**config.mk**
```make
export PLATFORM = ihp-sg13g2
export DESIGN_NAME = phase_seq
export DESIGN_NICKNAME = d
export VERILOG_FILES = /design/src/rtl/phase_seq_pkg.sv /design/src/rtl/br_cond.sv /design/src/rtl/phase_seq.sv
export SDC_FILE = /design/constraint.sdc
export NUM_CORES = 1
export LEC_CHECK = 0
export ABC_AREA = 1
export BUFFER_PORTS_ARGS = -buffer_cell sg13g2_buf_2
export CORE_AREA = 18 18 81 84
export DETAILED_ROUTE_END_ITERATION = 16
export DIE_AREA = 0 0 99 102
export PLACE_DENSITY = 0.67
export SYNTH_ARGS = -nofsm -noshare
export SYNTH_HDL_FRONTEND = slang
export SYNTH_HIERARCHICAL = 1
export SYNTH_SLANG_ARGS = --single-unit
```
**constraint.sdc**
```tcl
create_clock -name clk -period 1.4 [get_ports clk]
set_clock_uncertainty 0.15 [all_clocks]
set_input_delay 0.07 -clock clk [delete_from_list [all_inputs] [get_ports clk]]
set_output_delay 0.07 -clock clk [all_outputs]
set_load 0.05 [all_outputs]
```
**src/rtl/phase_seq_pkg.sv**
```systemverilog
// Shared definitions for the multicycle phase sequencer.
// Holds state encodings, phase bit indices and branch condition codes.
package phase_seq_pkg;

  typedef enum logic [2:0] {
    ST_IDLE = 3'd0,
    ST_F    = 3'd1,
    ST_R    = 3'd2,
    ST_X    = 3'd3,
    ST_M    = 3'd4,
    ST_W    = 3'd5,
    ST_HALT = 3'd6,
    ST_ERR  = 3'd7
  } state_t;

  localparam int PH_F = 0;
  localparam int PH_R = 1;
  localparam int PH_X = 2;
  localparam int PH_M = 3;
  localparam int PH_W = 4;
  localparam int NPH  = 5;

  localparam logic [2:0] COND_AL = 3'b000;
  localparam logic [2:0] COND_EQ = 3'b001;
  localparam logic [2:0] COND_NE = 3'b010;
  localparam logic [2:0] COND_LT = 3'b011;
  localparam logic [2:0] COND_GE = 3'b100;
  localparam logic [2:0] COND_CS = 3'b101;
  localparam logic [2:0] COND_CC = 3'b110;
  localparam logic [2:0] COND_NV = 3'b111;

  typedef struct packed {
    logic z;
    logic s;
    logic c;
    logic o;
  } flags_t;

  // One-hot phase vector for a state; non-executing states give all zeros.
  function automatic logic [NPH-1:0] phase_of(state_t st);
    logic [NPH-1:0] ph;
    ph = '0;
    case (st)
      ST_F:    ph[PH_F] = 1'b1;
      ST_R:    ph[PH_R] = 1'b1;
      ST_X:    ph[PH_X] = 1'b1;
      ST_M:    ph[PH_M] = 1'b1;
      ST_W:    ph[PH_W] = 1'b1;
      default: ph = '0;
    endcase
    return ph;
  endfunction

endpackage

```
**src/rtl/br_cond.sv**
```systemverilog
// Combinational branch condition evaluator over latched {z,s,c,o} flags.
module br_cond
  import phase_seq_pkg::*;
(
  input  logic [2:0] cond,
  input  flags_t     flags,
  output logic       taken
);

  always_comb begin
    taken = 1'b0;
    case (cond)
      COND_AL: taken = 1'b1;
      COND_EQ: taken = flags.z;
      COND_NE: taken = ~flags.z;
      COND_LT: taken = flags.s ^ flags.o;
      COND_GE: taken = ~(flags.s ^ flags.o);
      COND_CS: taken = flags.c;
      COND_CC: taken = ~flags.c;
      COND_NV: taken = 1'b0;
      default: taken = 1'b0;
    endcase
  end

endmodule

```
**src/rtl/phase_seq.sv**
```systemverilog
// Multicycle control sequencer: F -> R -> X -> [M] -> W with memory handshake stalls.
// Optional performance counters are built when PHASE_SEQ_PERF_EN is defined.
module phase_seq
  import phase_seq_pkg::*;
#(
  parameter int TIMEOUT = 16,
  parameter int TW      = 5
)(
  input  logic       clk,
  input  logic       n_rst,
  input  logic       is_load,
  input  logic       is_store,
  input  logic       is_branch,
  input  logic       is_halt,
  input  logic       rf_wr,
  input  logic       flag_wr,
  input  logic [2:0] cond,
  input  logic       zf,
  input  logic       sf,
  input  logic       cf,
  input  logic       of,
  input  logic       mem_ack,
  output logic [4:0] phase,
  output logic       mem_req,
  output logic       mem_sel,
  output logic       wren_mem,
  output logic       ir_we,
  output logic       pc_inc,
  output logic       ct_taken,
  output logic       rf_we,
  output logic       wd_sel,
  output logic       halted,
`ifdef PHASE_SEQ_PERF_EN
  output logic [31:0] cyc_cnt,
  output logic [31:0] ret_cnt,
  output logic [31:0] stall_cnt,
`endif
  output logic       err
);

  localparam logic [TW-1:0] TMO_LAST = TW'(TIMEOUT - 1);

  state_t        state_reg, state_next;
  flags_t        flags_reg, flags_next;
  logic [TW-1:0] tmo_reg, tmo_next;
  logic          mem_phase;
  logic          tmo_hit;
  logic          br_taken;
  logic          take_branch;

  assign mem_phase   = (state_reg == ST_F) || (state_reg == ST_M);
  assign tmo_hit     = (TIMEOUT != 0) && (tmo_reg == TMO_LAST);
  assign take_branch = is_branch & br_taken;

  br_cond u_br_cond (
    .cond  (cond),
    .flags (flags_reg),
    .taken (br_taken)
  );

  // Async reset drops state to IDLE at once, which kills mem_req/wren_mem immediately.
  always_ff @(posedge clk or negedge n_rst) begin
    if (!n_rst) begin
      state_reg <= ST_IDLE;
      flags_reg <= '0;
      tmo_reg   <= '0;
    end else begin
      state_reg <= state_next;
      flags_reg <= flags_next;
      tmo_reg   <= tmo_next;
    end
  end

  always_comb begin
    state_next = state_reg;
    case (state_reg)
      ST_IDLE: state_next = ST_F;
      ST_F: begin
        if (mem_ack)      state_next = ST_R;
        else if (tmo_hit) state_next = ST_ERR;
      end
      ST_R: state_next = ST_X;
      ST_X: begin
        if (is_halt)                  state_next = ST_HALT;
        else if (is_load || is_store) state_next = ST_M;
        else                          state_next = ST_W;
      end
      ST_M: begin
        if (mem_ack)      state_next = ST_W;
        else if (tmo_hit) state_next = ST_ERR;
      end
      ST_W:    state_next = ST_F;
      ST_HALT: state_next = ST_HALT;
      ST_ERR:  state_next = ST_ERR;
      default: state_next = ST_IDLE;
    endcase
  end

  always_comb begin
    flags_next = flags_reg;
    if ((state_reg == ST_X) && flag_wr)
      flags_next = '{z: zf, s: sf, c: cf, o: of};
  end

  // Counter restarts whenever a memory-waiting phase is freshly entered.
  always_comb begin
    tmo_next = tmo_reg;
    if (((state_next == ST_F) || (state_next == ST_M)) && (state_next != state_reg))
      tmo_next = '0;
    else if (mem_phase && !mem_ack && (TIMEOUT != 0))
      tmo_next = tmo_reg + 1'b1;
  end

  always_comb begin
    phase    = phase_of(state_reg);
    mem_req  = 1'b0;
    mem_sel  = 1'b0;
    wren_mem = 1'b0;
    ir_we    = 1'b0;
    pc_inc   = 1'b0;
    ct_taken = 1'b0;
    rf_we    = 1'b0;
    wd_sel   = 1'b0;
    halted   = 1'b0;
    err      = 1'b0;
    case (state_reg)
      ST_F: begin
        mem_req = 1'b1;
        ir_we   = mem_ack;
      end
      ST_M: begin
        mem_req  = 1'b1;
        mem_sel  = 1'b1;
        wren_mem = is_store;
      end
      ST_W: begin
        rf_we    = rf_wr;
        wd_sel   = is_load;
        ct_taken = take_branch;
        pc_inc   = ~take_branch;
      end
      ST_HALT: halted = 1'b1;
      ST_ERR:  err    = 1'b1;
      default: ;
    endcase
  end

`ifdef PHASE_SEQ_PERF_EN
  logic [31:0] cyc_cnt_reg, ret_cnt_reg, stall_cnt_reg;
  logic        running;

  assign running = (state_reg != ST_IDLE) && (state_reg != ST_HALT) && (state_reg != ST_ERR);

  always_ff @(posedge clk or negedge n_rst) begin
    if (!n_rst) begin
      cyc_cnt_reg   <= '0;
      ret_cnt_reg   <= '0;
      stall_cnt_reg <= '0;
    end else begin
      if (running)
        cyc_cnt_reg <= cyc_cnt_reg + 32'd1;
      if (state_reg == ST_W)
        ret_cnt_reg <= ret_cnt_reg + 32'd1;
      if (mem_phase && !mem_ack)
        stall_cnt_reg <= stall_cnt_reg + 32'd1;
    end
  end

  assign cyc_cnt   = cyc_cnt_reg;
  assign ret_cnt   = ret_cnt_reg;
  assign stall_cnt = stall_cnt_reg;
`endif

endmodule

```
# Word level (Yosys, flattened, before mapping)
# Index checks and enable logic that the tools add are counted.
[totals] reg_bits=12 wordCells=66 output_inout_bits=15 in_bits=16
[op_classes] reduce_logical=12 n_addsub=1 mux=23 eq_ne=18 bitwise=6
[ops] operator="$eq 3x3->1 const B" n=9
[ops] operator="$pmux 3 s7" n=1
[ops] operator="$mux 1" n=15
[ops] operator="$eq 3x2->1 const B" n=4
[ops] operator="$mux 5" n=2
[ops] operator="$eq 3x1->1 const B" n=3
[ops] operator="$mux 3" n=3
[ops] operator="$pmux 1 s8" n=1
[ops] operator="$logic_not 3->1" n=2
[ops] operator="$add 5x1->5 const B" n=1
[ops] operator="$eq 5x4->1 const B" n=1
[ops] operator="$not 1->1" n=4
[ops] operator="$reduce_or 2->1" n=2
[ops] operator="$logic_and 1x1->1" n=3
[ops] operator="$logic_or 1x1->1" n=3
[ops] operator="$ne 3x3->1" n=1
[ops] operator="$mux 2" n=1
[ops] operator="$reduce_bool 2->1" n=1
[ops] operator="$and 1x1->1" n=1
[ops] operator="$logic_not 1->1" n=1
[ops] operator="$xor 1x1->1" n=1

# Logic depth before layout (Yosys ltp)
# Gate-level depths: netlist (run 1).
[logic_depth] ltp_word=8 mapped_depth=10 ltp_nobuf=10

# Modules after synthesis
# The synthesis (run 1) kept the hierarchy.
[by_module_without_submodules] mod="phase_seq" cells_per_inst=94 area_each_um2=1328.1 instances=1 seq_area_each_um2=587.9
[by_module_without_submodules] mod="br_cond" cells_per_inst=18 area_each_um2=136.1 instances=1 seq_area_each_um2=0.0

# Worst setup path after synthesis (run 1)
# No wires, ideal clock.
[synth_timing] path_kind="register -> output" from="reg state_reg[2]" to="out pc_inc" required_time_ns=1.180 stages_incl_launch_ff=5 setup_slack_ns=-0.027 path_buffers=0 arrival_time_ns=1.207 cell_sequence="dfrbpq_1 nand2_1 nor2_1 inv_1 a21oi_1"
[synth_via] elab_chain_len=2
[synth_rtl] item="start: declaration" line="phase_seq.sv:43" text="state_t state_reg, state_next;"
[synth_rtl] item="start signal: assignment" line="phase_seq.sv:68" text="state_reg <= state_next;"
[synth_rtl] item="$eq 3x3->1" line="phase_seq.sv:126" text="case (state_reg)"
[synth_rtl] item="$mux 1" line="phase_seq.sv:126"
[synth_rtl] item="end: declaration" line="phase_seq.sv:28" text="output logic pc_inc,"
# No other way between the ends.

# Final worst setup path (run 1)
[layout_timing] from="reg flags_reg[2] (netlist bit)" to="out ct_taken"
[layout_via] elab_chain_len=5
[layout_rtl] item="start: declaration" line="phase_seq.sv:44" text="flags_t flags_reg, flags_next;"
[layout_rtl] item="start signal: assignment" line="phase_seq.sv:69" text="flags_reg <= flags_next;"
[layout_rtl] item="$xor 1x1->1 *" line="br_cond.sv:16, br_cond.sv:17"
[layout_rtl] item="$not 1->1" line="br_cond.sv:17" text="COND_GE: taken = ~(flags.s ^ flags.o);"
[layout_rtl] item="$pmux 1 s8 *" line="br_cond.sv:12" text="case (cond)"
[layout_rtl] item="net br_taken" line="phase_seq.sv:48" text="logic br_taken;"
[layout_rtl] item="$and 1x1->1 *" line="phase_seq.sv:53" text="assign take_branch = is_branch & br_taken;"
[layout_rtl] item="$mux 1 *" line="phase_seq.sv:126"
[layout_rtl] item="end: declaration" line="phase_seq.sv:29" text="output logic ct_taken,"
# Mark *: on every way through the listed nets, which the timed path passes. The rest lies on a longest branch.

==> results of run 1 <==
-- worst paths after layout --
check / from / endpoint / slack, ps
max: flags_reg[2] / ct_taken / 190
min: mem_ack / state_reg[2] / 50
max reg2reg: state_reg[1] / tmo_reg[4] / 200
min reg2reg: flags_reg[0] / flags_reg[0] / 180
max in group asynchronous: n_rst / tmo_reg[1] / 500
min in group asynchronous: n_rst / flags_reg[2] / 320
-- area by class of cell --
| cell class | instances | area (um2) |
|---|---|---|
| Clock buffer | 3 | 27.2 |
| Fill cell | 264 | 2160 |
| Timing Repair Buffer | 36 | 361 |
| Multi-Input combinational cell | 82 | 767 |
| Inverter | 17 | 105 |
| Sequential cell | 12 | 588 |
-- power groups by stage --
stage	Combinational [mW]	Clock, mW	Sequential [mW]
2_1_floorplan	0.636	0	0.719
3_3_place_gp	0.823	0	0.733
3_5_place_dp	0.838	0	0.737
4_1_cts	0.850	0.111	0.728
5_1_grt	0.920	0.124	0.741
6_report	0.842	0.106	0.728
-- timing repair --
action                    4_1_cts  5_1_grt
gates resized for setup         0        0
hold endpoints to repair        8        0
hold buffers                    5        0
-- cells in the mapped netlist (all sizes together) --
master	count
inv	17
xor2	1
nor2	16
buf	1
nand3	4
nor2b	12
a21oi	4
nor3	3
mux2	4
dfrbpq	12
and3	1
o21ai	4
xnor2	3
nand2	30
-- metrics by stage --
stage	utilization	hold slack [ps]	instance area, um2	total power, mW	std cells
after floorplan	-	17.0	1470	1.36	112
after global placement	0.434	123	1740	1.56	142
after detailed placement	0.434	116	1740	1.57	142
after CTS	0.461	48.6	1850	1.69	150
after global routing	0.461	58.5	1850	1.78	150
final	0.461	54.5	1850	1.68	150
-- layout by cell type, fill, tap and decap left out --
cell / n
a21oi_1: 3
dlygate4sd3_1: 5
nor2_2: 4
nor2b_2: 2
nor3_1: 3
nand3_1: 4
buf_1: 1
dfrbpq_1: 12
nand2_1: 25
o21ai_1: 4
nand2_2: 5
nor2b_1: 10
a21oi_2: 1
mux2_1: 4
and3_1: 1
nor2_1: 12
xnor2_1: 3
xor2_1: 1
inv_4: 2
buf_2: 33
inv_1: 14
inv_2: 1
-- per-layer routing --
| layer | vias to the layer above | track usage |
|---|---|---|
| Metal5 | - | 0 |
| Metal4 | 0 | 0 |
| Metal3 | 8 | 0.0654 |
| Metal2 | 326 | 0.105 |
| Metal1 | 429 | - |
-- cell families (layout without fill, tap and decap cells) --
logic type	Yosys count	in the layout	share of synthesized area
and+or+nand+nor	66	66	0.379
DFF	12	12	0.401
muxes	4	4	0.0496
buffers and inverters	18	56	0.0768
xor gates and xnor gates	4	4	0.0397
AOI/OAI and AO/OA	8	8	0.0533
-- worst reg2reg max path, delay by kind of cell, from the launching register on --
kind,cells,stage delay (ps)
flip-flops,1,260
AND/OR/NAND/NOR,8,680
==> Flow_metrics.wiki, run 1 <==
{| class="wikitable"
! Metric !! Value
|-
| Period utilization || 0.867
|-
| Area delta synth->final || 26.3%
|-
| Leak pwr || 142 nW
|-
| Worst setup timing slack at the placement stage || 214 ps
|-
| Port bufs || 30
|-
| Critical path class || flop to output port
|-
| Clk root buf || buf_2
|-
| Standard cell core area || 4010 um2
|-
| Tap cells || 0
|-
| Unrepaired setup endpoints after global routing || false
|-
| Number of different library cells in the post-synthesis netlist || 20
|-
| Clock Latency Late Sink || 160 ps
|-
| Max reg flops || 5
|-
| Detail-routed net length per standard cell || 19.2 um
|-
| Yosys warns || 4
|-
| Initial Util || 0.365
|-
| Hold/Removal Path Class || input port to flop
|-
| Critical path, cell by cell || xor2_1 > nand2_1 > nand2_1 > nand2_1 > nand2_1 > and3_1 > buf_2
|-
| Metal3 wire length || 1220 um
|-
| Critical path's top delay family || simple AND/OR/NAND/NOR gates
|-
| Combined area of all synthesized cells || 1460 um2
|-
| Rel. slew slack || 0.918
|-
| Min Tclk post-route || 1210 ps
|-
| Switch share || 0.417
|-
| Number of antenna violations at the first check in global routing || 0
|-
| Largest net degree at the start of global routing || 9
|-
| Run status || completed
|-
| Worst path bufs/invs || 1
|-
| Cell-internal power || 0.977 mW
|-
| Layout cell share with drive strength beyond 1 || 0.320
|-
| Delay contributed by the slowest stage of the critical path || 200 ps
|-
| Proportion of netlist area held by the largest area contributor || 0.401
|-
| Die area || 10,100 um2
|-
| Gr usage total || 0.0417
|-
| Dominant cells by area after synthesis || dfrbpq_1, nand2_1, nor2_1, nor2b_1, inv_1
|-
| Final layout net count || 168
|-
| Data arrival time at the worst-slack endpoint || 990 ps
|-
| Part of the total power dissipated in the clock network || 0.063
|-
| Post-detailed-placement half-perimeter wirelength || 2490 um
|-
| Cell with the most instances on the worst path || nand2_1
|-
| Depth of the critical timing path with buffers and inverters included || 7
|-
| Routed wire length on Metal4 || 22 um
|-
| Wire length of the first global-routing pass || 4690 um
|-
| Measured slew at the worst slew-check pin || 206 ps
|-
| Average via count per standard cell || 5.09
|-
| Power Density || 906 nW/um2
|-
| Total nets after synthesis || 128
|-
| Fraction of power consumed by sequential logic || 0.434
|-
| Fmax || 824 MHz
|-
| Wire length after detailed routing || 2880 um
|-
| Number of sinks driven by the clock tree || 12
|-
| Critical path peak fanout || 2
|-
| Sum of overflow across all layers after global routing || 0
|-
| Maximum clock insertion buffer count || 2
|-
| Register-to-Register Path Depth || 8
|-
| Combinational Power Share || 0.502
|-
| Max-slew violation count || 0
|-
| Number of nets with antenna violations after routing || 0
|-
| Clock tree from TritonCTS || done
|-
| Worst vdd rail ir drop || 0.0118 V
|-
| Sequential element share of the synthesized area || 0.401
|-
| Syn_area_per_cell || 13.1 um2
|-
| Required arrival time at the worst endpoint || 1180 ps
|-
| CTS buffer count || 3
|-
| Clock edge transition at the registers on the reported setup and hold paths || 60 ps
|-
| Count of TritonRoute iterations in the first routing pass || 4
|-
| Slowest stage cell on the critical path || dfrbpq_1
|-
| H-tree levels || 1
|-
| Metal2 Wirelength || 1640 um
|-
| Via count of the first global-routing pass || 807
|-
| Critical path startpoint category || flop
|-
| Boundary Pins || 31
|-
| Weighted congestion reported at the end of routability-driven placement || 0.460
|-
| Die Span X || 99 um
|-
| Register bit count reported by yosys || 12
|-
| Post-Synthesis Cells || 112
|-
| Summed negative setup slack over all endpoints || 0 ps
|-
| Max-fanout violation count || 0
|-
| Post-CTS setup buffer count || 0
|-
| Antenna cells || 0
|-
| # DRC || 0
|-
| Worst Slack Setup Final || 186 ps
|-
| Top cell type by total area after synthesis || dfrbpq_1
|-
| Std-Cell Rows || 17
|-
| Uppermost metal layer occupied by signal nets || Metal4
|-
| MaxCap Viol Count || 0
|-
| Initial detailed-routing violation count || 36
|-
| Instance count along the most critical hold path || 4
|-
| Switching Power || 0.699 mW
|-
| Worst Setup End Kind || output port
|-
| Final setup violating endpoints || 0
|-
| Number of hold violations in the final report || 0
|-
| Total vias in the final route || 763
|-
| Die height || 102 um
|}
Power figures use the tool's default switching activity.
==> run 2, diff against run 1 <==
--- a/config.mk
+++ b/config.mk
@@ -10,7 +10,9 @@
 export CORE_AREA = 18 18 81 84
 export DETAILED_ROUTE_END_ITERATION = 16
 export DIE_AREA = 0 0 99 102
+export MAX_ROUTING_LAYER = Metal4
 export PLACE_DENSITY = 0.67
+export REMOVE_ABC_BUFFERS = 1
 export SYNTH_ARGS = -nofsm -noshare
 export SYNTH_HDL_FRONTEND = slang
 export SYNTH_HIERARCHICAL = 1
==> run 2 against run 1 <==
  * Design area is 0.20% lower
  * Setup slack lost 7.2 ps
  * Maximum frequency decreased by 0.59%
  * Critical path depth is 2 lower
  * Flip-flop and latch count unchanged
  * Die area unchanged
  * Worst hold slack lost 9.4 ps
  * Sequential power hardly changed
  * Clock-buffer cell count unchanged
  * Utilization down 0.090 points
  * Highest routed layer unchanged
==> Flow_metrics.wiki, run 2 (same netlist as run 1, synthesis figures left out) <==
{| class="wikitable"
! Metric !! Value
|-
| Run status || completed
|-
| Boundary Pins || 31
|-
| Slowest stage cell on the critical path || dfrbpq_1
|-
| Tap cells || 0
|-
| Final setup violating endpoints || 0
|-
| Post-detailed-placement half-perimeter wirelength || 2470 um
|-
| Critical path startpoint category || flop
|-
| Number of nets with antenna violations after routing || 0
|-
| Count of TritonRoute iterations in the first routing pass || 4
|-
| Resized cells post-CTS || 0
|-
| Cell total after placement || 142
|-
| Maximum clock insertion buffer count || 2
|-
| Max-slew violation count || 0
|-
| Worst path bufs/invs || 2
|-
| Clock Latency Late Sink || 160 ps
|-
| Clk root buf || buf_2
|-
| Initial detailed-routing violation count || 24
|-
| Via count of the first global-routing pass || 770
|-
| Initial Util || 0.365
|-
| Critical path class || flop to output port
|-
| Antenna cells || 0
|-
| Worst vdd rail ir drop || 0.0148 V
|-
| Wire length after detailed routing || 2850 um
|-
| Critical path's top delay family || flip-flops
|-
| Std-Cell Rows || 17
|-
| Final layout net count || 168
|-
| Unrepaired setup endpoints after global routing || false
|-
| Worst Setup End Kind || output port
|-
| Fmax || 819 MHz
|-
| Rel. slew slack || 0.915
|-
| Largest net degree at the start of global routing || 9
|-
| Average via count per standard cell || 5.01
|-
| Number of sinks driven by the clock tree || 12
|-
| Delay contributed by the slowest stage of the critical path || 280 ps
|-
| CTS buffer count || 3
|-
| Worst R2R Setup Slack || 210 ps
|-
| Max reg flops || 5
|-
| Number of antenna violations at the first check in global routing || 0
|-
| Number of hold violations in the final report || 0
|-
| Standard cell core area || 4010 um2
|-
| Clock edge transition at the registers on the reported setup and hold paths || 60 ps
|-
| H-tree levels || 1
|-
| Gr usage total || 0.0544
|-
| MaxCap Viol Count || 0
|-
| Min Tclk post-route || 1220 ps
|-
| Required arrival time at the worst endpoint || 1180 ps
|-
| Port bufs || 30
|-
| Max-fanout violation count || 0
|-
| Period utilization || 0.872
|-
| Layout cell share with drive strength beyond 1 || 0.313
|-
| Area delta synth->final || 26.0%
|-
| # DRC || 0
|-
| Measured slew at the worst slew-check pin || 212 ps
|-
| Weighted congestion reported at the end of routability-driven placement || 0.559
|-
| Worst hold slack across all endpoints || 45.1 ps
|-
| Wire length of the first global-routing pass || 4460 um
|-
| Most frequent standard cell in the layout excluding fill and tap cells || buf_2
|-
| Clock tree from TritonCTS || done
|-
| Die height || 102 um
|-
| FILL cells || 261
|-
| Hold/Removal Path Class || input port to flop
|-
| Leak pwr || 142 nW
|-
| Data arrival time at the worst-slack endpoint || 1000 ps
|-
| Sum of overflow across all layers after global routing || 0
|-
| Detail-routed net length per standard cell || 19.0 um
|-
| Power Density || 901 nW/um2
|-
| Non-filler instance count after layout || 150
|-
| Commonest cells after routing, fill and taps aside || buf_2, nand2_1, inv_1
|-
| Critical path, cell by cell || nand2_1 > nor2_1 > inv_1 > a21oi_1 > buf_2
|-
| Total vias in the final route || 751
|-
| Critical path peak fanout || 6
|-
| Die area || 10,100 um2
|-
| Die Span X || 99 um
|}
run 2: cell count changes in the layout (fill, tap and decap cells not counted):
cell	change
nor2_1	+1
nor2_2	-1
run 2: metrics by stage:
stage | utilization | TNS [ps] | worst slack [ps] | cell area (um2) | power, mW
after floorplan | - | -59.2 | -26.9 | 1460 | 1.35
after global placement | 0.433 | 0 | 238 | 1740 | 1.56
after detailed placement | 0.433 | 0 | 238 | 1740 | 1.56
after CTS | 0.460 | 0 | 167 | 1850 | 1.68
after global routing | 0.460 | 0 | 46.5 | 1850 | 1.77
final | 0.460 | 0 | 179 | 1850 | 1.66
run 2: final cells by class:
class                           instances  area, um2  area share
Inverter                               17        105      0.0570
Clock buffer                            3       27.2      0.0147
Sequential cell                        12        588       0.319
Timing Repair Buffer                   36        361       0.196
Multi-Input combinational cell         82        764       0.414
run 2: power by group:
part	switching [mW]	internal [mW]	total, mW
Sequential	0.0885	0.639	0.728
Combinational	0.538	0.294	0.832
Clock	0.0608	0.0428	0.104
run 2: final timing paths:
| check | from | to | depth (start not counted) |
|---|---|---|---|
| setup / recovery | state_reg[2] | pc_inc | 5 |
| hold / removal | is_store | state_reg[0] | 4 |
| setup reg to reg | state_reg[0] | tmo_reg[2] | 9 |
| hold reg to reg | flags_reg[2] | flags_reg[2] | 1 |
| max in group asynchronous | n_rst | tmo_reg[0] | 3 |
| min in group asynchronous | n_rst | flags_reg[1] | 2 |
run 2: repair_timing:
| action | in CTS | in global routing |
|---|---|---|
| hold endpoints to repair | 8 | 0 |
| hold buffers | 5 | 0 |
| setup buffers | 0 | 0 |
run 2: metal layers:
layer	up-vias	global-route usage	wire [um]
Metal5	-	-	0
Metal4	0	0	20
Metal3	6	0.0621	1210
Metal2	319	0.0992	1620
Metal1	426	-	-
run 2: worst register-to-register path, stage delays in order (launching register included):
cell and delay (ps):
dfrbpq_1 280, inv_4 60, nor2_2 80, inv_1 50, o21ai_1 90, nand2_1 80
a21oi_2 70, nand2_1 70, nor2b_2 100, nor2b_1 50
